<file path="src/rtl/param_binary_divider_if.sv">
// Request/result bundle between a datapath master and the sequential divider.
// Handshake: div_en is a request taken on a rising edge only while busy=0; done pulses for one cycle when results are valid.
interface param_binary_divider_if #(
  parameter int DATA_W = 16,
  parameter int QUOT_W = 8
);
  logic              div_en;
  logic              signed_mode;
  logic [DATA_W-1:0] g_dividend_Q;
  logic [DATA_W-1:0] g_divider_Q;
  logic [QUOT_W-1:0] quotient;
  logic [DATA_W-1:0] remainder;
  logic              done;
  logic              busy;
  logic              div_by_zero;
  logic              overflow;

  modport master (
    output div_en, signed_mode, g_dividend_Q, g_divider_Q,
    input  quotient, remainder, done, busy, div_by_zero, overflow
  );

  modport slave (
    input  div_en, signed_mode, g_dividend_Q, g_divider_Q,
    output quotient, remainder, done, busy, div_by_zero, overflow
  );
endinterface

</file>
<file path="src/rtl/param_binary_divider.sv">
// Sequential restoring divider, one quotient bit per clock, with signed mode,
// saturating quotient and divide-by-zero reporting. Requires DATA_W >= 2.
module param_binary_divider #(
  parameter int DATA_W = 16,
  parameter int QUOT_W = 8
) (
  input  logic                    clk,
  input  logic                    reset,
  param_binary_divider_if.slave   bus,
  output logic [1:0]              dbg_state
);

  typedef enum logic [1:0] {IDLE = 2'd0, CALC = 2'd1, FIN = 2'd2} state_t;

  localparam int CNT_W = $clog2(DATA_W + 1);
  localparam logic [DATA_W:0] U_MAX     = {{(DATA_W + 1 - QUOT_W){1'b0}}, {QUOT_W{1'b1}}};
  localparam logic [DATA_W:0] S_MAX     = U_MAX >> 1;
  localparam logic [DATA_W:0] S_MIN_MAG = S_MAX + {{DATA_W{1'b0}}, 1'b1};
  localparam logic [QUOT_W-1:0] Q_ONES  = '1;
  localparam logic [QUOT_W-1:0] Q_SMAX  = Q_ONES >> 1;
  localparam logic [QUOT_W-1:0] Q_SMIN  = ~Q_SMAX;

  state_t            state;
  logic [DATA_W-1:0] dq;        // dividend bits shift out the top, quotient bits shift in
  logic [DATA_W-1:0] partial;
  logic [DATA_W-1:0] div_mag;
  logic [CNT_W-1:0]  cnt;
  logic              sign_q, sign_r, sm_q, dz_q;

  logic [DATA_W:0]   trial;
  logic              fits;
  logic [DATA_W-1:0] sub;
  logic              dvd_neg, dvr_neg;
  logic [DATA_W-1:0] dvd_mag, dvr_mag;
  logic [DATA_W-1:0] rem_out;
  logic [QUOT_W-1:0] q_neg;
  logic [QUOT_W-1:0] q_sat;
  logic              ovf_sat;

  assign dbg_state = state;

  always_comb begin
    trial   = {partial, dq[DATA_W-1]};
    fits    = trial >= {1'b0, div_mag};
    sub     = trial[DATA_W-1:0] - div_mag;
    dvd_neg = bus.signed_mode & bus.g_dividend_Q[DATA_W-1];
    dvr_neg = bus.signed_mode & bus.g_divider_Q[DATA_W-1];
    dvd_mag = dvd_neg ? -bus.g_dividend_Q : bus.g_dividend_Q;
    dvr_mag = dvr_neg ? -bus.g_divider_Q : bus.g_divider_Q;
    rem_out = sign_r ? -partial : partial;
    q_neg   = -dq[QUOT_W-1:0];
  end

  // Quotient magnitude is compared one bit wider so QUOT_W == DATA_W still saturates correctly.
  always_comb begin
    q_sat   = dq[QUOT_W-1:0];
    ovf_sat = 1'b0;
    if (!sm_q) begin
      if ({1'b0, dq} > U_MAX) begin
        q_sat   = Q_ONES;
        ovf_sat = 1'b1;
      end
    end else if (sign_q) begin
      if ({1'b0, dq} > S_MIN_MAG) begin
        q_sat   = Q_SMIN;
        ovf_sat = 1'b1;
      end else begin
        q_sat   = q_neg;
      end
    end else if ({1'b0, dq} > S_MAX) begin
      q_sat   = Q_SMAX;
      ovf_sat = 1'b1;
    end
    if (dz_q) begin
      ovf_sat = 1'b0;
      q_sat   = !sm_q ? Q_ONES : (sign_r ? Q_SMIN : Q_SMAX);
    end
  end

  always_ff @(posedge clk or negedge reset) begin
    if (!reset) begin
      state           <= IDLE;
      dq              <= '0;
      partial         <= '0;
      div_mag         <= '0;
      cnt             <= '0;
      sign_q          <= 1'b0;
      sign_r          <= 1'b0;
      sm_q            <= 1'b0;
      dz_q            <= 1'b0;
      bus.quotient    <= '0;
      bus.remainder   <= '0;
      bus.done        <= 1'b0;
      bus.busy        <= 1'b0;
      bus.div_by_zero <= 1'b0;
      bus.overflow    <= 1'b0;
    end else begin
      bus.done <= 1'b0;
      case (state)
        IDLE: begin
          if (bus.div_en) begin
            sm_q     <= bus.signed_mode;
            sign_q   <= dvd_neg ^ dvr_neg;
            sign_r   <= dvd_neg;
            div_mag  <= dvr_mag;
            bus.busy <= 1'b1;
            if (bus.g_divider_Q == '0) begin
              // Parking the dividend in partial lets FIN re-sign it as the remainder.
              dz_q    <= 1'b1;
              partial <= dvd_mag;
              dq      <= '0;
              state   <= FIN;
            end else begin
              dz_q    <= 1'b0;
              partial <= '0;
              dq      <= dvd_mag;
              cnt     <= CNT_W'(DATA_W);
              state   <= CALC;
            end
          end
        end
        CALC: begin
          partial <= fits ? sub : trial[DATA_W-1:0];
          dq      <= {dq[DATA_W-2:0], fits};
          cnt     <= cnt - 1'b1;
          if (cnt == CNT_W'(1)) state <= FIN;
        end
        FIN: begin
          bus.quotient    <= q_sat;
          bus.remainder   <= rem_out;
          bus.div_by_zero <= dz_q;
          bus.overflow    <= ovf_sat;
          bus.done        <= 1'b1;
          bus.busy        <= 1'b0;
          state           <= IDLE;
        end
        default: state <= IDLE;
      endcase
    end
  end

endmodule
</file>
<file path="src/flat_wrapper.sv">
// flat-port wrapper written by rule: the top's interface ports become plain ports
module param_binary_divider_flat 
#(
  parameter int DATA_W = 16,
  parameter int QUOT_W = 8
)
  (clk, reset, dbg_state, bus_div_en, bus_signed_mode, bus_g_dividend_Q, bus_g_divider_Q, bus_quotient, bus_remainder, bus_done, bus_busy, bus_div_by_zero, bus_overflow);
  param_binary_divider_if #(.DATA_W(DATA_W), .QUOT_W(QUOT_W)) bus_i ();
  input  logic clk;
  input  logic reset;
  output logic [1:0] dbg_state;
  input wire logic [$bits(bus_i.div_en)-1:0] bus_div_en;
  input wire logic [$bits(bus_i.signed_mode)-1:0] bus_signed_mode;
  input wire logic [$bits(bus_i.g_dividend_Q)-1:0] bus_g_dividend_Q;
  input wire logic [$bits(bus_i.g_divider_Q)-1:0] bus_g_divider_Q;
  output wire logic [$bits(bus_i.quotient)-1:0] bus_quotient;
  output wire logic [$bits(bus_i.remainder)-1:0] bus_remainder;
  output wire logic [$bits(bus_i.done)-1:0] bus_done;
  output wire logic [$bits(bus_i.busy)-1:0] bus_busy;
  output wire logic [$bits(bus_i.div_by_zero)-1:0] bus_div_by_zero;
  output wire logic [$bits(bus_i.overflow)-1:0] bus_overflow;
  assign bus_i.div_en = bus_div_en;
  assign bus_i.signed_mode = bus_signed_mode;
  assign bus_i.g_dividend_Q = bus_g_dividend_Q;
  assign bus_i.g_divider_Q = bus_g_divider_Q;
  assign bus_quotient = bus_i.quotient;
  assign bus_remainder = bus_i.remainder;
  assign bus_done = bus_i.done;
  assign bus_busy = bus_i.busy;
  assign bus_div_by_zero = bus_i.div_by_zero;
  assign bus_overflow = bus_i.overflow;
  param_binary_divider #(.DATA_W(DATA_W), .QUOT_W(QUOT_W)) u_core (.clk(clk), .reset(reset), .bus(bus_i), .dbg_state(dbg_state));
endmodule
</file>
<file path="config.mk">
export PLATFORM = ihp-sg13g2
export DESIGN_NAME = param_binary_divider_flat
export DESIGN_NICKNAME = d
export VERILOG_FILES = /design/src/rtl/param_binary_divider_if.sv /design/src/rtl/param_binary_divider.sv /design/src/flat_wrapper.sv
export SDC_FILE = /design/constraint.sdc
export NUM_CORES = 1
export LEC_CHECK = 0
export ABC_AREA = 1
export BUFFER_PORTS_ARGS = -buffer_cell sg13g2_buf_4
export CORE_MARGIN = 20
export CORE_UTILIZATION = 50
export CTS_CLUSTER_DIAMETER = 80
export CTS_CLUSTER_SIZE = 4
export DETAILED_ROUTE_END_ITERATION = 6
export HOLD_SLACK_MARGIN = 0.05
export PLACE_DENSITY = 0.71
export SYNTH_ARGS = -nofsm -noshare
export SYNTH_HDL_FRONTEND = slang
export SYNTH_SLANG_ARGS = --single-unit
</file>
<file path="constraint.sdc">
create_clock -name clk -period 4.06 [get_ports clk]
set_input_delay 0.406 -clock clk [delete_from_list [all_inputs] [get_ports clk]]
set_output_delay 0.406 -clock clk [all_outputs]
set_load 0.05 [all_outputs]
</file>
==> out/summary.txt <==
status: finished, violations left
violated checks: max-fanout violations
IO Pins: 66
Internal: 3.047 mW
largest net degree at the start of global routing: 17
Vias: 5019
number of diodes: 0
vias in the first global route: 5075
DRT Metal2 WL: 9903 um
Tap Count: 0
Metal4 WL post-DR: 668 um
clk sink count: 87
Synth area leaders: dfrbpq_1 (42%), a21oi_1 (8.9%), xnor2_1 (7.2%), nand2_1 (6.5%), nor2_1 (5.9%)
element type at the critical path end: flop
drt pass-1 iters: 4
post-synth design cell area: 0.01008 mm2
fin crit period: 2.713 ns
Reg power frac: 41.4%
DR WL Metal3: 9467 um
Crit Path Class: reg -> reg
insertion delay to the later sink of the worst-skew pair: 0.30 ns
die area: 0.03311 mm2
Initial Util: 52.29%
Area Growth Syn to Fin: 16.42%
Starting DRT DRC Count: 200
largest area contributor in the netlist: dfrbpq_1
peak supply drop: 4334 uV
row cnt: 36
Hold-fix buffers, CTS: 0
Reg clk slew, reported paths: 0.03 ns
FF-to-FF setup slack: 1.35 ns
WL per Instance: 24.23 um
max-fanout violation count: 1
htree depth: 4
Die Span Y: 182.0 um
fin crit share: 66.81%
Clock power frac: 18.2%
reg2reg end: u_core.partial[10]
worst slew pin tran: 0.2992 ns
Worst Clk Skew: 0.007539 ns
RePlAce Congestion: 0.5057
Synthesis Warnings: 1
initial antenna violation count: 0
Crit path arrival time: 2.88 ns
cell area power density: 405.9 mW/mm2
register area share after synthesis: 42.31%
Reg-to-Reg Start: u_core.partial[0]
most common cell after layout, fill and taps aside: a21oi_1
first-pass GRT wire length: 32080 um
end of the critical path: u_core.partial[10]
# Post-CTS Setup Buffers: 0
share of the synthesized area in the top cell type: 42.31%
share of layout cells above drive strength 1: 13.78%
Critical Path RT: 4.23 ns
Unique masters post-synth: 30
syn nets: 757
post-place setup slack: 1.389 ns
setup ws final: 1.347 ns
Inserted Clock Buffers: 17
reg2reg path depth: 24
routed wire length: 20040 um
count of state elements after synthesis: 87
setup TNS: 0 ns
P_leak: 548.0 nW
HP Class: reg -> reg
crit path from: u_core.partial[0]
switching share of power: 35.98%
Post-DP HPWL: 16130 um
Cells after Synth: 721
Max-Slew Margin vs Limit: 88.07%
Final Setup Violations: 0
CTS root buf: buf_8
die width: 182.0 um
DRC Markers: 0
Worst setup SP type: flop
RSZ-0062 raised after global routing: no
commonest non-fill, non-tap cells in the layout: a21oi_1 (99), inv_1 (91), nand2_1 (90)
CTS tree: built
grt ovf: 0
nets: 856
combinational power share: 40.4%
Sw Pwr: 1.713 mW
PortBufs: 65
clock buffer depth: 2
number of hold violations in the final report: 0
Avg Inst Size Synth: 13.97 um2
Avg Vias per Cell: 6.069
post-route ant nets: 0
# resized after CTS: 0
total track usage: 8.286%
Fmax: 368.7 MHz
fin. max-slew vios: 0
Crit Path Max Fanout: 8
Max Cap Viol: 0
core area: 0.01927 mm2
state kept, by name (all words and copies together) (netlist names), 2 cells and up:
signal                count
u_core.bus.quotient       8
u_core.bus.remainder     16
u_core.cnt                5
u_core.dbg_state          2
u_core.div_mag           16
u_core.dq                16
u_core.partial           16
how the worst min path moves through the flow:
| stage | startpoint | end | slack (ns) | depth (start not counted) |
|---|---|---|---|---|
| CTS | reset | u_core.bus.remainder[0] | 0.28 | 1 |
| detailed placement | u_core.bus.busy | u_core.bus.busy | 0.28 | 2 |
| global placement | u_core.bus.busy | u_core.bus.busy | 0.28 | 2 |
| floorplan | u_core.dq[13] | u_core.dq[13] | 0.28 | 2 |
| finish | u_core.bus.busy | u_core.bus.busy | 0.29 | 2 |
| global route | reset | u_core.bus.remainder[0] | 0.28 | 1 |
power by group through the flow:
stage               Combinational (mW)  Clock [mW]  Sequential, mW
floorplan                         1.34           0            2.10
global placement                  1.87           0            1.97
detailed placement                1.90           0            1.98
CTS                               1.92       0.881            1.97
global route                      2.11       0.911            2.01
finish                            1.92       0.867            1.97
routing by layer:
| layer | share of wire (%) | track usage [%] | up-vias |
|---|---|---|---|
| Metal1 | - | - | 2632 |
| Metal2 | 49 | 19.84 | 2273 |
| Metal3 | 47 | 13.86 | 114 |
| Metal4 | 3.3 | 0.1081 | 0 |
| Metal5 | 0 | 0 | - |
stage by stage:
step           util (%)  total power, mW  area (um2)  hold slack, ns  instances
2_1_floorplan         -            3.441       10080          0.2790        721
3_3_place_gp      56.73            3.834       10930          0.2767        801
3_5_place_dp      56.73            3.878       10930          0.2811        801
4_1_cts           60.88            4.772       11730          0.2781        827
5_1_grt           60.88            5.033       11730          0.2762        827
6_report          60.88            4.761       11730          0.2854        827
cell families (layout without fill, tap and decap cells):
family	count (synthesis)	after routing	share of synthesized area, %
buf+inv	117	223	8.897
xor+xnor	63	63	9.077
compound gates	197	197	19.04
flops	87	87	42.31
simple gates	257	257	20.68
final cells by class:
cell class                      instances  area [um2]
Clock buffer                           17       749.3
Sequential cell                        87        4262
Fill cell                            1028        7539
Inverter                               85       468.1
Multi-Input combinational cell        517        4917
Clock inverter                          9       48.99
Timing Repair Buffer                  112        1285
worst max-delay path, stage by stage (launching register included):
cell      delay (ns)
dfrbpq_1        0.26
nor2_2          0.07
o21ai_1         0.16
nand2_2         0.08
nand2_2         0.05
nand2_2         0.05
nand3_1         0.05
nand3_1         0.10
nand2_2         0.06
nand3_1         0.11
nand2_2         0.05
nand3_1         0.11
nand2_2         0.05
nand3_1         0.11
nand2_2         0.06
nand3_1         0.12
nand2_2         0.06
nand3_1         0.12
nand3_1         0.15
buf_1           0.15
buf_1           0.16
buf_1           0.19
a21oi_1         0.11
o21ai_1         0.08
a21oi_2         0.07
Yosys cell counts, drive strengths merged:
| cell type | number |
|---|---|
| a21oi | 114 |
| nand2 | 98 |
| dfrbpq | 87 |
| nor2 | 86 |
| inv | 85 |
| o21ai | 56 |
| xnor2 | 50 |
| buf | 32 |
| nand3 | 29 |
| a22oi | 26 |
| nand2b | 20 |
| xor2 | 13 |
| nor3 | 8 |
| nand3b | 5 |
| nor2b | 3 |
| or2 | 3 |
| and2 | 2 |
| nor4 | 2 |
| a21o | 1 |
| nand4 | 1 |
No activity file was read; power rests on OpenSTA's default activity.
